`src/rtl/pattern_serializer.sv`:
```
`default_nettype none
// ============================================================================
//  Module      : pattern_serializer
//  Description : Parallel-to-serial feeder for the serial pattern detector.
//                Accepts WIDTH-bit words over a valid/ready handshake and
//                shifts them out one bit per clock on a registered serial
//                line. A one-entry holding buffer lets consecutive words
//                stream with no idle gap. The line rests at IDLE_BIT when
//                no word is in flight.
//  Ports       : clk          rising-edge clock
//                rst_n        synchronous active-low reset
//                din          parallel word, taken when din_valid && din_ready
//                din_valid    upstream has a word
//                din_ready    a word can be accepted this cycle
//                sout         registered serial bit
//                sout_valid   sout carries a data bit
//                frame_start  pulse with the first bit of each word
//                word_cnt     words fully shifted out (wraps)
//  Revision    : 1.0 - initial release
// ============================================================================
module pattern_serializer #(
  parameter int WIDTH     = 8,
  parameter bit MSB_FIRST = 1'b1,
  parameter bit IDLE_BIT  = 1'b1
) (
  input  logic             clk,
  input  logic             rst_n,
  input  logic [WIDTH-1:0] din,
  input  logic             din_valid,
  output logic             din_ready,
  output logic             sout,
  output logic             sout_valid,
  output logic             frame_start,
  output logic [15:0]      word_cnt
);

  localparam int                CNT_W    = (WIDTH > 1) ? $clog2(WIDTH) : 1;
  localparam logic [CNT_W-1:0]  LAST_IDX = CNT_W'(WIDTH - 1);

  typedef enum logic [0:0] {
    S_IDLE  = 1'b0,
    S_SHIFT = 1'b1
  } state_e;

  state_e           state_q, state_d;
  logic [WIDTH-1:0] sr_q, sr_d;
  logic [CNT_W-1:0] cnt_q, cnt_d;
  logic [WIDTH-1:0] hold_q, hold_d;
  logic             hold_v_q, hold_v_d;
  logic             sout_q, sout_d;
  logic             sout_valid_q, sout_valid_d;
  logic             frame_start_q, frame_start_d;
  logic [15:0]      word_cnt_q, word_cnt_d;

  logic             w_accept;
  logic [WIDTH-1:0] w_sr_shifted;

  // Bit that leaves first from a freshly loaded word.
  function automatic logic first_bit(input logic [WIDTH-1:0] w);
    return MSB_FIRST ? w[WIDTH-1] : w[0];
  endfunction

  // The bit currently on sout is dropped so the next one sits in the
  // position first_bit() reads.
  function automatic logic [WIDTH-1:0] shift_word(input logic [WIDTH-1:0] w);
    return MSB_FIRST ? (w << 1) : (w >> 1);
  endfunction

  assign din_ready    = rst_n && !hold_v_q;
  assign w_accept     = din_valid && din_ready;
  assign w_sr_shifted = shift_word(sr_q);

  always_comb begin
    state_d       = state_q;
    sr_d          = sr_q;
    cnt_d         = cnt_q;
    hold_d        = hold_q;
    hold_v_d      = hold_v_q;
    sout_d        = sout_q;
    sout_valid_d  = sout_valid_q;
    frame_start_d = 1'b0;
    word_cnt_d    = word_cnt_q;

    case (state_q)
      S_IDLE: begin
        sout_d       = IDLE_BIT;
        sout_valid_d = 1'b0;
        if (w_accept) begin
          sr_d          = din;
          cnt_d         = '0;
          sout_d        = first_bit(din);
          sout_valid_d  = 1'b1;
          frame_start_d = 1'b1;
          state_d       = S_SHIFT;
        end
      end

      S_SHIFT: begin
        if (cnt_q == LAST_IDX) begin
          // The last bit of the current word leaves at this edge.
          word_cnt_d = word_cnt_q + 16'd1;
          cnt_d      = '0;
          if (hold_v_q) begin
            sr_d          = hold_q;
            hold_v_d      = 1'b0;
            sout_d        = first_bit(hold_q);
            sout_valid_d  = 1'b1;
            frame_start_d = 1'b1;
          end else if (w_accept) begin
            // Holding buffer empty: a word arriving right now bypasses it.
            sr_d          = din;
            sout_d        = first_bit(din);
            sout_valid_d  = 1'b1;
            frame_start_d = 1'b1;
          end else begin
            sout_d       = IDLE_BIT;
            sout_valid_d = 1'b0;
            state_d      = S_IDLE;
          end
        end else begin
          cnt_d        = cnt_q + CNT_W'(1);
          sr_d         = w_sr_shifted;
          sout_d       = first_bit(w_sr_shifted);
          sout_valid_d = 1'b1;
          if (w_accept) begin
            hold_d   = din;
            hold_v_d = 1'b1;
          end
        end
      end

      default: begin
        state_d = S_IDLE;
      end
    endcase
  end

  always_ff @(posedge clk) begin
    if (!rst_n) begin
      state_q       <= S_IDLE;
      sr_q          <= '0;
      cnt_q         <= '0;
      hold_q        <= '0;
      hold_v_q      <= 1'b0;
      sout_q        <= IDLE_BIT;
      sout_valid_q  <= 1'b0;
      frame_start_q <= 1'b0;
      word_cnt_q    <= '0;
    end else begin
      state_q       <= state_d;
      sr_q          <= sr_d;
      cnt_q         <= cnt_d;
      hold_q        <= hold_d;
      hold_v_q      <= hold_v_d;
      sout_q        <= sout_d;
      sout_valid_q  <= sout_valid_d;
      frame_start_q <= frame_start_d;
      word_cnt_q    <= word_cnt_d;
    end
  end

  assign sout        = sout_q;
  assign sout_valid  = sout_valid_q;
  assign frame_start = frame_start_q;
  assign word_cnt    = word_cnt_q;

endmodule
`default_nettype wire

```
`config.mk`:
```
export PLATFORM = asap7
export DESIGN_NAME = pattern_serializer
export DESIGN_NICKNAME = d
export VERILOG_FILES = /design/src/rtl/pattern_serializer.sv
export SDC_FILE = /design/constraint.sdc
export NUM_CORES = 1
export LEC_CHECK = 0
export ABC_AREA = 1
export ABC_CLOCK_PERIOD_IN_PS = 320
export BUFFER_PORTS_ARGS = -buffer_cell BUFx4_ASAP7_75t_R
export CAP_MARGIN = 10
export CELL_PAD_IN_SITES_DETAIL_PLACEMENT = 1
export CELL_PAD_IN_SITES_GLOBAL_PLACEMENT = 1
export CORE_ASPECT_RATIO = 0.75
export CORE_MARGIN = 1.2
export CORE_UTILIZATION = 38
export CORNER = BC
export DETAILED_ROUTE_END_ITERATION = 8
export PLACE_DENSITY = 0.66
export SLEW_MARGIN = 20
export SYNTH_ARGS = -nofsm -noshare
export SYNTH_HDL_FRONTEND = slang
export SYNTH_SLANG_ARGS = --single-unit
```
`constraint.sdc`:
```
# times in ps, capacitances in fF
create_clock -name clk -period 320 [get_ports clk]
set_clock_uncertainty 20 [all_clocks]
set_input_delay 16 -clock clk [delete_from_list [all_inputs] [get_ports clk]]
set_output_delay 16 -clock clk [all_outputs]
set_load 1 [all_outputs]
```
Yosys cells after proc, flatten, opt, wreduce, memory -nomap -nowiden. Index checks and enable logic that the tools add are counted. W data, S select, Z words.

Mux-type cells: 19. Bitwise logic cells: 2. Eq/ne operators: 2. $add $sub $neg: 2. Reduce and logical (&&, ||, !) cells: 7.

Operator list (count): $mux W8 (3); $add A16 B1 Y16 const B (1); $pmux W8 S2 (1); $mux W1 (9); $mux W3 (2); $pmux W1 S2 (3); $pmux W3 S2 (1); $reduce_and A2 Y1 (2); $add A3 B1 Y3 const B (1); $eq A3 B3 Y1 const B (1); $reduce_and A3 Y1 (1); $logic_and A1 B1 Y1 (2); $ne A2 B2 Y1 const B (1); $not A1 Y1 (2); $reduce_bool A2 Y1 (1); $logic_not A1 Y1 (1).

Word-level logic and storage cells: 40. Input port bits: 11. Output and inout port bits: 20. Register bits: 39.

Logic depth before layout (Yosys ltp). Gate-level depths: netlist of the first run.

Depth after elaboration: 7. Gate-level depth with buffers: 8. Gate-level depth less buffers: 8.

Worst setup path before layout of the first run. Ideal clock, no wire load.

Kind: reg-to-reg. Start: reg, netlist name sout_valid. End: reg word_cnt_q[10], in the netlist word_cnt[10]. Data arrival time: 165.9 ps. Setup time: 15.1 ps. Path buffers: 0. Required time: 284.9 ps. Cell stages (with the launch flop): 9. Path slack: 118.9 ps. Clock period less this slack: 201.1 ps. Path through: DFFHQNx1 -> INVx6 -> NAND3x2 -> NOR2x2 -> NAND2x2 -> NOR2x2 -> NAND2x2 -> NAND2x2 -> NOR2x2.

RTL lines: end signal: assignment (line 158) `word_cnt_q <= word_cnt_d;`; end: declaration (line 53) `logic [15:0] word_cnt_q, word_cnt_d;`.

Worst setup path after layout of the first run.
Start: reg cnt_q[0]. End: reg sout_q, in the netlist sout.

Word-level cells in the longest chain between the ends: 3.

RTL lines: start: declaration (line 47) `logic [CNT_W-1:0] cnt_q, cnt_d;`; start signal: assignment (line 152) `cnt_q <= cnt_d;`; $eq A3 B3 Y1 (line 99) `if (cnt_q == LAST_IDX) begin`; $mux W1 (line 99); $pmux W1 S2 (line 84) `case (state_q)`; end signal: assignment (line 155) `sout_q <= sout_d;`; end: declaration (line 50) `logic sout_q, sout_d;`.

No other way between the ends. A chain may end at the register's enable or synchronous reset.

==> reports/metrics.cfg, run 1 <==
[flow_run]
drv_cap = 0

[power_and_ir_drop]
sequentialPowerShare = 0.542
clock_power_share = 0.329
p_per_area_mw_per_mm2 = 9833
pwr-share-comb = 0.129
p_int_uw = 257.9
p_total_uw = 345.5
p_switching_uw = 87.60
peakVddDrop_v = 0.002799
switching_share = 0.2535
p_leak_nw = 21.32

[critical_path]
end_kind = flip-flop
path_max_fanout = 12
cp-start-kind = flip-flop
cp.required_ps = 331
critPathKind = reg2reg
arrival_ps = 232

[timing]
whs_ps = 0.9544
rsz0062_at_grt = no
fin_crit_sh = 0.6913
hold_viol_final = 0
tns_ps = 0
period_minus_slack_ps = 221.2
slew_headroom = 0.6099
tightest_slew_ps = 124.8
fmax_mhz = 4521
setup_violations = 0
drv_slew = 0

[clock_network]
clkSinkCount = 38
numCtsBuffers = 5
cts-root-buf = BUFx2
cts.reportedPaths.clkPinSlew_ps = 27
max-clock-path-buffers = 2
cts_setup_buffers = 0
cts_tree = done
clock_latency_ps = 39
h-tree-depth = 2

[placed_design]
hpwl_um = 431.8
gp_routability_congestion = 0.5472
dp_cells = 306
io_buffers = 30

[route]
via_count = 1972
firstDrtPassIters = 2
initialDrtViolationCount = 29
wl_m4_um = 40
wl_per_cell_um = 1.733
detail_route.vias_per_cell = 5.994
m2Wirelength_um = 272
drc = 0
ant_nets = 0
m3_length_um = 240
routed_wl_um = 570

[layout]
area_growth_syn_to_layout_pct = 19.96
num_antenna_cells = 0
nets = 285
layoutNonFillerInstCount = 329
drive_above_1_share = 0.3455

[yosys]
netlist_instances = 229
ys_ff_latch = 38
yosysSeqAreaShare = 0.3783
netlist_area_um2 = 29.29
yosysTopAreaCellShare = 0.3783
synth_top_area_cell = DFFHQNx1
yosysWarnings = 1
synth.distinct_cells = 31
synth_area_leaders = DFFHQNx1 38%, NOR2x1 6.6%, NAND2x1 6.0%
avgSynthCellArea_um2 = 0.1279
synth_nets = 240

[grt]
grt_pass1_wl_um = 917
track_usage = 0.05879
grt_max_degree = 29
grt_pass1_vias = 1863
overflow = 0

[status]
status = completed

[hold_path]
hp-class = in2reg

[floorplan]
die_area_um2 = 125.4
rows = 27
die_h_um = 10.00
initial_core_util = 0.4000
die_x_um = 12.54
fp.coreArea_um2 = 73.22
ioPinCount = 31

## cell usage after synthesis (all sizes together)
| library cell | count |
|---|---|
| NOR3 | 2 |
| OA21 | 11 |
| AND3 | 14 |
| AOI211 | 4 |
| INV | 37 |
| AND4 | 1 |
| BUF | 7 |
| AO21 | 12 |
| NAND2 | 25 |
| DFFHQN | 38 |
| OR2 | 1 |
| AOI221 | 1 |
| AOI21 | 14 |
| OR4 | 4 |
| OR3 | 1 |
| AOI22 | 4 |
| NAND3 | 2 |
| AND2 | 14 |
| OAI21 | 10 |
| NOR2 | 26 |
| OA211 | 1 |
## repair_timing
action / CTS / global route
endpoints found under the hold margin: 29 / 0
hold buffers: 15 / 0
endpoints found under the setup margin: 0 / 0
gates resized for setup: 0 / 0
## power by group through the flow
stage	clock network [mW]	logic [mW]	registers (mW)
floorplan	0	0.0328	0.194
global placement	0	0.0406	0.195
detailed placement	0	0.0407	0.195
CTS	0.116	0.0446	0.187
global route	0.121	0.0467	0.188
finish	0.114	0.0444	0.187
## cells by family after synthesis
kind of cell	synth area share
simple gates	0.3121
compound gates	0.2245
buf+inv	0.08512
flops	0.3783
## worst max-delay path, stage by stage, from the launching register on
cell	delay, ps
DFFHQNx1	53
NOR2x2	20
NAND2x1	20
AND2x2	33
INVx1	23
OA21x2	22
OAI21x1	5
BUFx2	14
## worst paths after layout
path / startpoint / to / slack (ps) / cells past startpoint
worst max register to register: cnt_q[0] / sout / 99 / 7
worst max-delay path: cnt_q[0] / sout / 99 / 7
worst min-delay path: din[5] / sr_q[5] / 1 / 5
worst min register to register: word_cnt[11] / word_cnt[11] / 21 / 1
## cell usage in the layout (no fill, tap or decap), types with 4 or more instances in the layout
| cell | Yosys | layout |
|---|---|---|
| OAI21x1 | 10 | 10 |
| OR4x1 | 4 | 4 |
| AO21x1 | 12 | 12 |
| AOI22x1 | 4 | 4 |
| NAND2x2 | 5 | 5 |
| AND3x1 | 13 | 13 |
| DFFHQNx1 | 38 | 38 |
| AOI21x1 | 14 | 14 |
| NAND2x1 | 20 | 20 |
| BUFx2 | 2 | 21 |
| NOR2x2 | 4 | 4 |
| AOI211x1 | 4 | 4 |
| NOR2x1 | 22 | 22 |
| BUFx4 | 0 | 30 |
| INVx1 | 34 | 34 |
| OA21x2 | 11 | 11 |
| AND2x2 | 14 | 14 |
## flip-flops by register name (all words and copies together), names as in the netlist
name,cells
cnt_q,3
frame_start,1
hold_q,8
hold_v_q,1
sout,1
sout_valid,1
sr_q,7
word_cnt,16
## metrics by stage
stage / setup WS (ps) / area [um^2] / utilization
floorplan: 118.9 / 29.29 / -
global placement: 106.7 / 33.26 / 0.4542
detailed placement: 105.7 / 33.26 / 0.4542
CTS: 98.86 / 35.14 / 0.4799
global route: 90.35 / 35.14 / 0.4799
finish: 98.79 / 35.14 / 0.4799
## routing by layer
layer	vias to the layer above	global-route usage	share of wire
M3	72	0.09784	0.42
M4	25	0.02119	0.070
M7	-	0	0
M2	1048	0.1539	0.48
M1	827	-	-
M5	0	0.01535	0.028
M6	0	0	0
## final cells by class
class	count	area [um^2]
repair buffers	45	4.155
fillers	514	38.08
well taps	54	1.575
multi-input cells	147	15.72
clock buffers	8	0.7873
flip-flops and latches	38	11.08
inverters	37	1.823
(Power assumes the default switching activity.)
==> inputs of run 2 (changes only) <==
ABC_AREA = 0   (was 1)
ABC_CLOCK_PERIOD_IN_PS = 220   (was 320)
PLACE_DENSITY = 0.67   (was 0.66)
clock period = 220 ps   (was 320 ps; I/O delays follow)
==> run 2 against run 1 <==
  * Combinational power is 51% higher
  * Total power is 47% higher
  * Sequential share of layout area is 2.0 points higher
==> reports/metrics.cfg, run 2 <==
[floorplan]
die_area_um2 = 114.2
die_x_um = 11.95
ioPinCount = 31
rows = 25
fp.coreArea_um2 = 63.79
die_h_um = 9.559
initial_core_util = 0.4071

[yosys]
synthSimpleGateAreaFrac = 0.2757
yosysWarnings = 1
synth_fa_ha_area_frac = 0
synthArstFlopShare = 0
yosysTopAreaCellShare = 0.4267
avgSynthCellArea_um2 = 0.1325
netlist_instances = 196
yosysMostFrequentCell = DFFHQNx1
synth_compound_area_frac = 0.1864
netlist_area_um2 = 25.97
synth_common_cells = 38 x DFFHQNx1, 25 x NAND2x1, 22 x INVx1
yosysSeqAreaShare = 0.4267
synth_area_leaders = DFFHQNx1 43%, NAND2x1 8.4%, OA211x2 7.2%
synthFlopType = DFFHQNx1
ys_ff_latch = 38
synth_nets = 207
synth_comb_area_leader = simple AND/OR/NAND/NOR gates
synth_xor_area_frac = 0.02583
synth.distinct_cells = 26
synth_top_area_cell = DFFHQNx1

[layout]
num_antenna_cells = 0
layout_commonest_cell = DFFHQNx1
post-route-util = 0.5193
fillers = 450
final_cell_mix = 37 x DFFHQNx1, 30 x BUFx4, 29 x BUFx2
final_area_um2 = 33.13
layoutNonFillerInstCount = 309
area_growth_syn_to_layout_pct = 27.57
nets = 269
drive_above_1_share = 0.4865
largest_register_ffs = 16

[grt]
overflow = 0
grt_pass1_wl_um = 881
track_usage = 0.06036
grt_max_degree = 35
grt_pass1_vias = 1942

[critical_path]
r2r_end = word_cnt[11]
end_kind = flip-flop
arrival_ps = 224
path_max_fanout = 7
cp-start-kind = flip-flop
r2r_slack_ps = 7
critPathKind = reg2reg
cp.required_ps = 232
r2r_cells = 5
reg2reg_from = cnt_q[0]

[route]
wl_per_cell_um = 1.693
detail_route.vias_per_cell = 6.133
routed_wl_um = 523
firstDrtPassIters = 4
initialDrtViolationCount = 53
ant_nets = 0
drc = 0
via_count = 1895

[hold_path]
hp-start = din[1]
whs_endpoint = hold_q[1]
min_delay_path_depth = 4
hp-class = in2reg

[timing]
tightest_slew_ps = 64.49
fmax_mhz = 4701
tns_ps = 0
setup_violations = 0
rsz0062_at_grt = no
slew_headroom = 0.7985
setup_ws_ps = 7.275
fin_crit_sh = 0.9669
whs_ps = 1.379
period_minus_slack_ps = 212.7
drv_slew = 0
hold_viol_final = 0

[power_and_ir_drop]
switching_share = 0.2393
clock_power_share = 0.323
p_switching_uw = 121.1
p_leak_nw = 22.37
p_total_uw = 506.3
p_int_uw = 385.1
p_per_area_mw_per_mm2 = 15280
sequentialPowerShare = 0.545
pwr-share-comb = 0.132
peakVddDrop_v = 0.003900

[clock_network]
numCtsBuffers = 5
cts_tree = done
clkSinkCount = 38
clock_latency_ps = 38
cts-root-buf = BUFx2
cts.reportedPaths.clkPinSlew_ps = 25
cts_setup_buffers = 0
h-tree-depth = 2
max-clock-path-buffers = 2

[placed_design]
dp_cells = 278
gp_routability_congestion = 0.5719
io_buffers = 30
place_ws_ps = 1.976
hpwl_um = 372.2
dpl_cell_area_um2 = 30.65

[status]
status = completed

[flow_run]
drv_cap = 0

[run 2: power by group through the flow]
stage	logic, mW	clock network, mW	registers (mW)
floorplan	0.0441	0	0.286
global placement	0.0573	0	0.286
detailed placement	0.0583	0	0.286
CTS	0.0665	0.166	0.276
global route	0.0702	0.174	0.276
finish	0.0671	0.163	0.276
[run 2: cell type report]
class	instances	area, um^2	share of cell area
sequential	38	11.10	0.3349
clock buffer	8	0.7873	0.02377
multi-input combinational	122	12.68	0.3829
inverter	22	0.9623	0.02905
timing repair buffer	69	6.138	0.1853
tap	50	1.458	0.04401
[run 2: how the worst max path moves through the flow]
stage	startpoint	end	slack (ps)
global placement	cnt_q[0]	word_cnt[11]	5
CTS	cnt_q[0]	word_cnt[11]	3
detailed placement	cnt_q[0]	word_cnt[11]	2
global route	cnt_q[0]	word_cnt[11]	1
finish	cnt_q[0]	word_cnt[11]	7
floorplan	cnt_q[0]	word_cnt[11]	-16
[run 2: kinds of logic (layout without fill, tap and decap cells)]
kind of cell	count (synthesis)	in the layout
xor gates and xnor gates	4	4
AOI/OAI and AO/OA	42	42
buffers and inverters	36	99
DFF	38	38
and+or+nand+nor	76	76
[run 2: timing repair]
item                                   CTS  global route
setup endpoints to repair                0             1
endpoints found under the hold margin   21             2
hold buffers                            21             2
gates resized for setup                  0             1
[run 2: layer usage]
layer | routed length (um) | global-route usage | vias to the layer above
M4 | 26 | 0.02121 | 27
M3 | 251 | 0.1167 | 57
M1 | - | - | 776
M6 | 0 | 0 | 0
M5 | 21 | 0.02205 | 0
M7 | 0 | 0 | -
M2 | 224 | 0.1339 | 1035
[run 2: critical path: stages (launching register included)]
cell and delay (ps):
DFFHQNx2 45, OR4x1 30, OR4x2 41, OR4x1 37, OAI21x1 12, AND3x2 21
==> inputs of run 3 (changes only) <==
CORE_UTILIZATION = 45   (was 38)
PLACE_DENSITY = 0.77   (was 0.67)
SLEW_MARGIN = default   (was 20)
==> run 3 against run 2 <==
  * Non-clock buffer count is 2 higher
  * First-iteration DRC count is 23% lower
  * Routed wire length is 4.0% higher
  * Largest cell class unchanged
  * Maximum frequency is 1.6% lower
==> reports/metrics.cfg, run 3 (synthesis gave the netlist of run 2 again) <==
[hold_path]
hp-class = in2reg
whs_endpoint = sr_q[6]
hp-start = din[6]
min_delay_path_depth = 4

[route]
detail_route.vias_per_cell = 6.352
wl_per_cell_um = 1.772
m2Wirelength_um = 222
wl_m4_um = 38
routed_wl_um = 544
firstDrtPassIters = 3
initialDrtViolationCount = 41
via_count = 1950
m3_length_um = 264
drc = 0
ant_nets = 0

[timing]
hold_viol_final = 0
setup_violations = 0
rsz0062_at_grt = yes
period_minus_slack_ps = 216.2
drv_slew = 0
whs_ps = 3.197
tightest_slew_ps = 75.74
fmax_mhz = 4625
slew_headroom = 0.7633
fin_crit_sh = 0.9827

[clock_network]
cts.reportedPaths.clkPinSlew_ps = 27
clkSinkCount = 38
cts-root-buf = BUFx2
h-tree-depth = 2
clock_latency_ps = 39
max-clock-path-buffers = 2
cts_tree = done
numCtsBuffers = 5

[critical_path]
cp_top_family = simple AND/OR/NAND/NOR gates
cp-start-kind = flip-flop
r2r_slack_ps = 4
r2r_cells = 5
r2r_end = word_cnt[11]
cp_slowest_stage_delay_ps = 42
cpMaxStageDelayCell = DFFHQNx1
worstPathCellList = OR4x1 -> OR4x2 -> OR4x1 -> OAI21x1 -> AND3x2
arrival_ps = 227
cp_num_buf_inv = 0
reg2reg_from = word_cnt[0]
path_max_fanout = 7
critPathMostFrequentCell = OR4x1
critPathKind = reg2reg
cp.required_ps = 231
end_kind = flip-flop

[layout]
fillers = 406
post-route-util = 0.6138
nets = 271
seq_area_um2 = 11.10
num_antenna_cells = 0
drive_above_1_share = 0.4904
area_growth_syn_to_layout_pct = 27.62
layout_commonest_cell = DFFHQNx1
final_cell_mix = 37 x DFFHQNx1, 32 x BUFx2, 30 x BUFx4
largest_register_ffs = 16
multi_input_area_um2 = 12.68

[grt]
grt_pass1_wl_um = 901
track_usage = 0.07020
grt_pass1_vias = 1924
overflow = 0
grt_max_degree = 35

[floorplan]
die_x_um = 11.17
die_h_um = 8.978
rows = 23
fp.coreArea_um2 = 53.99
ioPinCount = 31
initial_core_util = 0.4810
die_area_um2 = 100.3

[power_and_ir_drop]
p_per_area_mw_per_mm2 = 15380
p_leak_nw = 22.44
peakVddDrop_v = 0.005960

[placed_design]
gp_routability_congestion = 0.5429
io_buffers = 30
hpwl_um = 385.6

[status]
status = completed

[flow_run]
drv_cap = 0

[run 3: cell types whose count changed in the layout (fill, tap and decap cells not counted), sizes merged]
cell  previous run  this run
BUF             77        79
[run 3: through the flow]
step | setup slack, ps | setup TNS [ps] | instance area (um^2) | power (mW) | instances
detailed placement | 2.772 | 0 | 30.44 | 0.3447 | 273
global placement | 6.671 | 0 | 30.44 | 0.3432 | 273
CTS | 3.924 | 0 | 33.13 | 0.5092 | 307
finish | 3.801 | 0 | 33.14 | 0.5098 | 307
floorplan | -16.26 | -92.90 | 26.11 | 0.3305 | 196
global route | -0.5416 | -0.5416 | 33.14 | 0.5216 | 307
[run 3: worst max path at each step]
| stage | from | end | depth (start not counted) |
|---|---|---|---|
| CTS | word_cnt[3] | word_cnt[11] | 5 |
| finish | word_cnt[0] | word_cnt[11] | 5 |
| floorplan | cnt_q[0] | word_cnt[11] | 7 |
| global route | word_cnt[2] | word_cnt[11] | 5 |
| detailed placement | word_cnt[3] | word_cnt[11] | 5 |
| global placement | cnt_q[0] | word_cnt[11] | 5 |
[run 3: cell type report]
type	count	area share
Tap cell	46	0.04048
Multi-Input combinational cell	122	0.3828
Sequential cell	38	0.3348
Clock buffer	8	0.02376
Timing Repair Buffer	71	0.1892
Inverter	22	0.02904
[run 3: timing repair]
action,4_1_cts,5_1_grt
endpoints found under the hold margin,21,0
setup buffers,0,0
gates resized for setup,0,1
setup endpoints to repair,0,1
hold buffers,26,0
[run 3: worst reg2reg max path, stage delays in order, from the launching register on]
cell      delay [ps]
DFFHQNx1          42
OR4x1             34
OR4x2             41
OR4x1             38
OAI21x1           12
AND3x2            21
[run 3: power breakdown]
part / internal [mW] / switching (mW)
Clock: 0.0779 / 0.0883
Combinational: 0.0379 / 0.0299
Sequential: 0.270 / 0.00607
Total: 0.386 / 0.124
[run 3: layer usage]
metal | GRT usage | vias to the layer above | part of all wire
M7 | 0 | - | 0
M4 | 0.02668 | 26 | 0.070
M2 | 0.1574 | 1054 | 0.41
M1 | - | 780 | -
M6 | 0 | 0 | 0
M3 | 0.1371 | 88 | 0.49
M5 | 0.02016 | 2 | 0.033
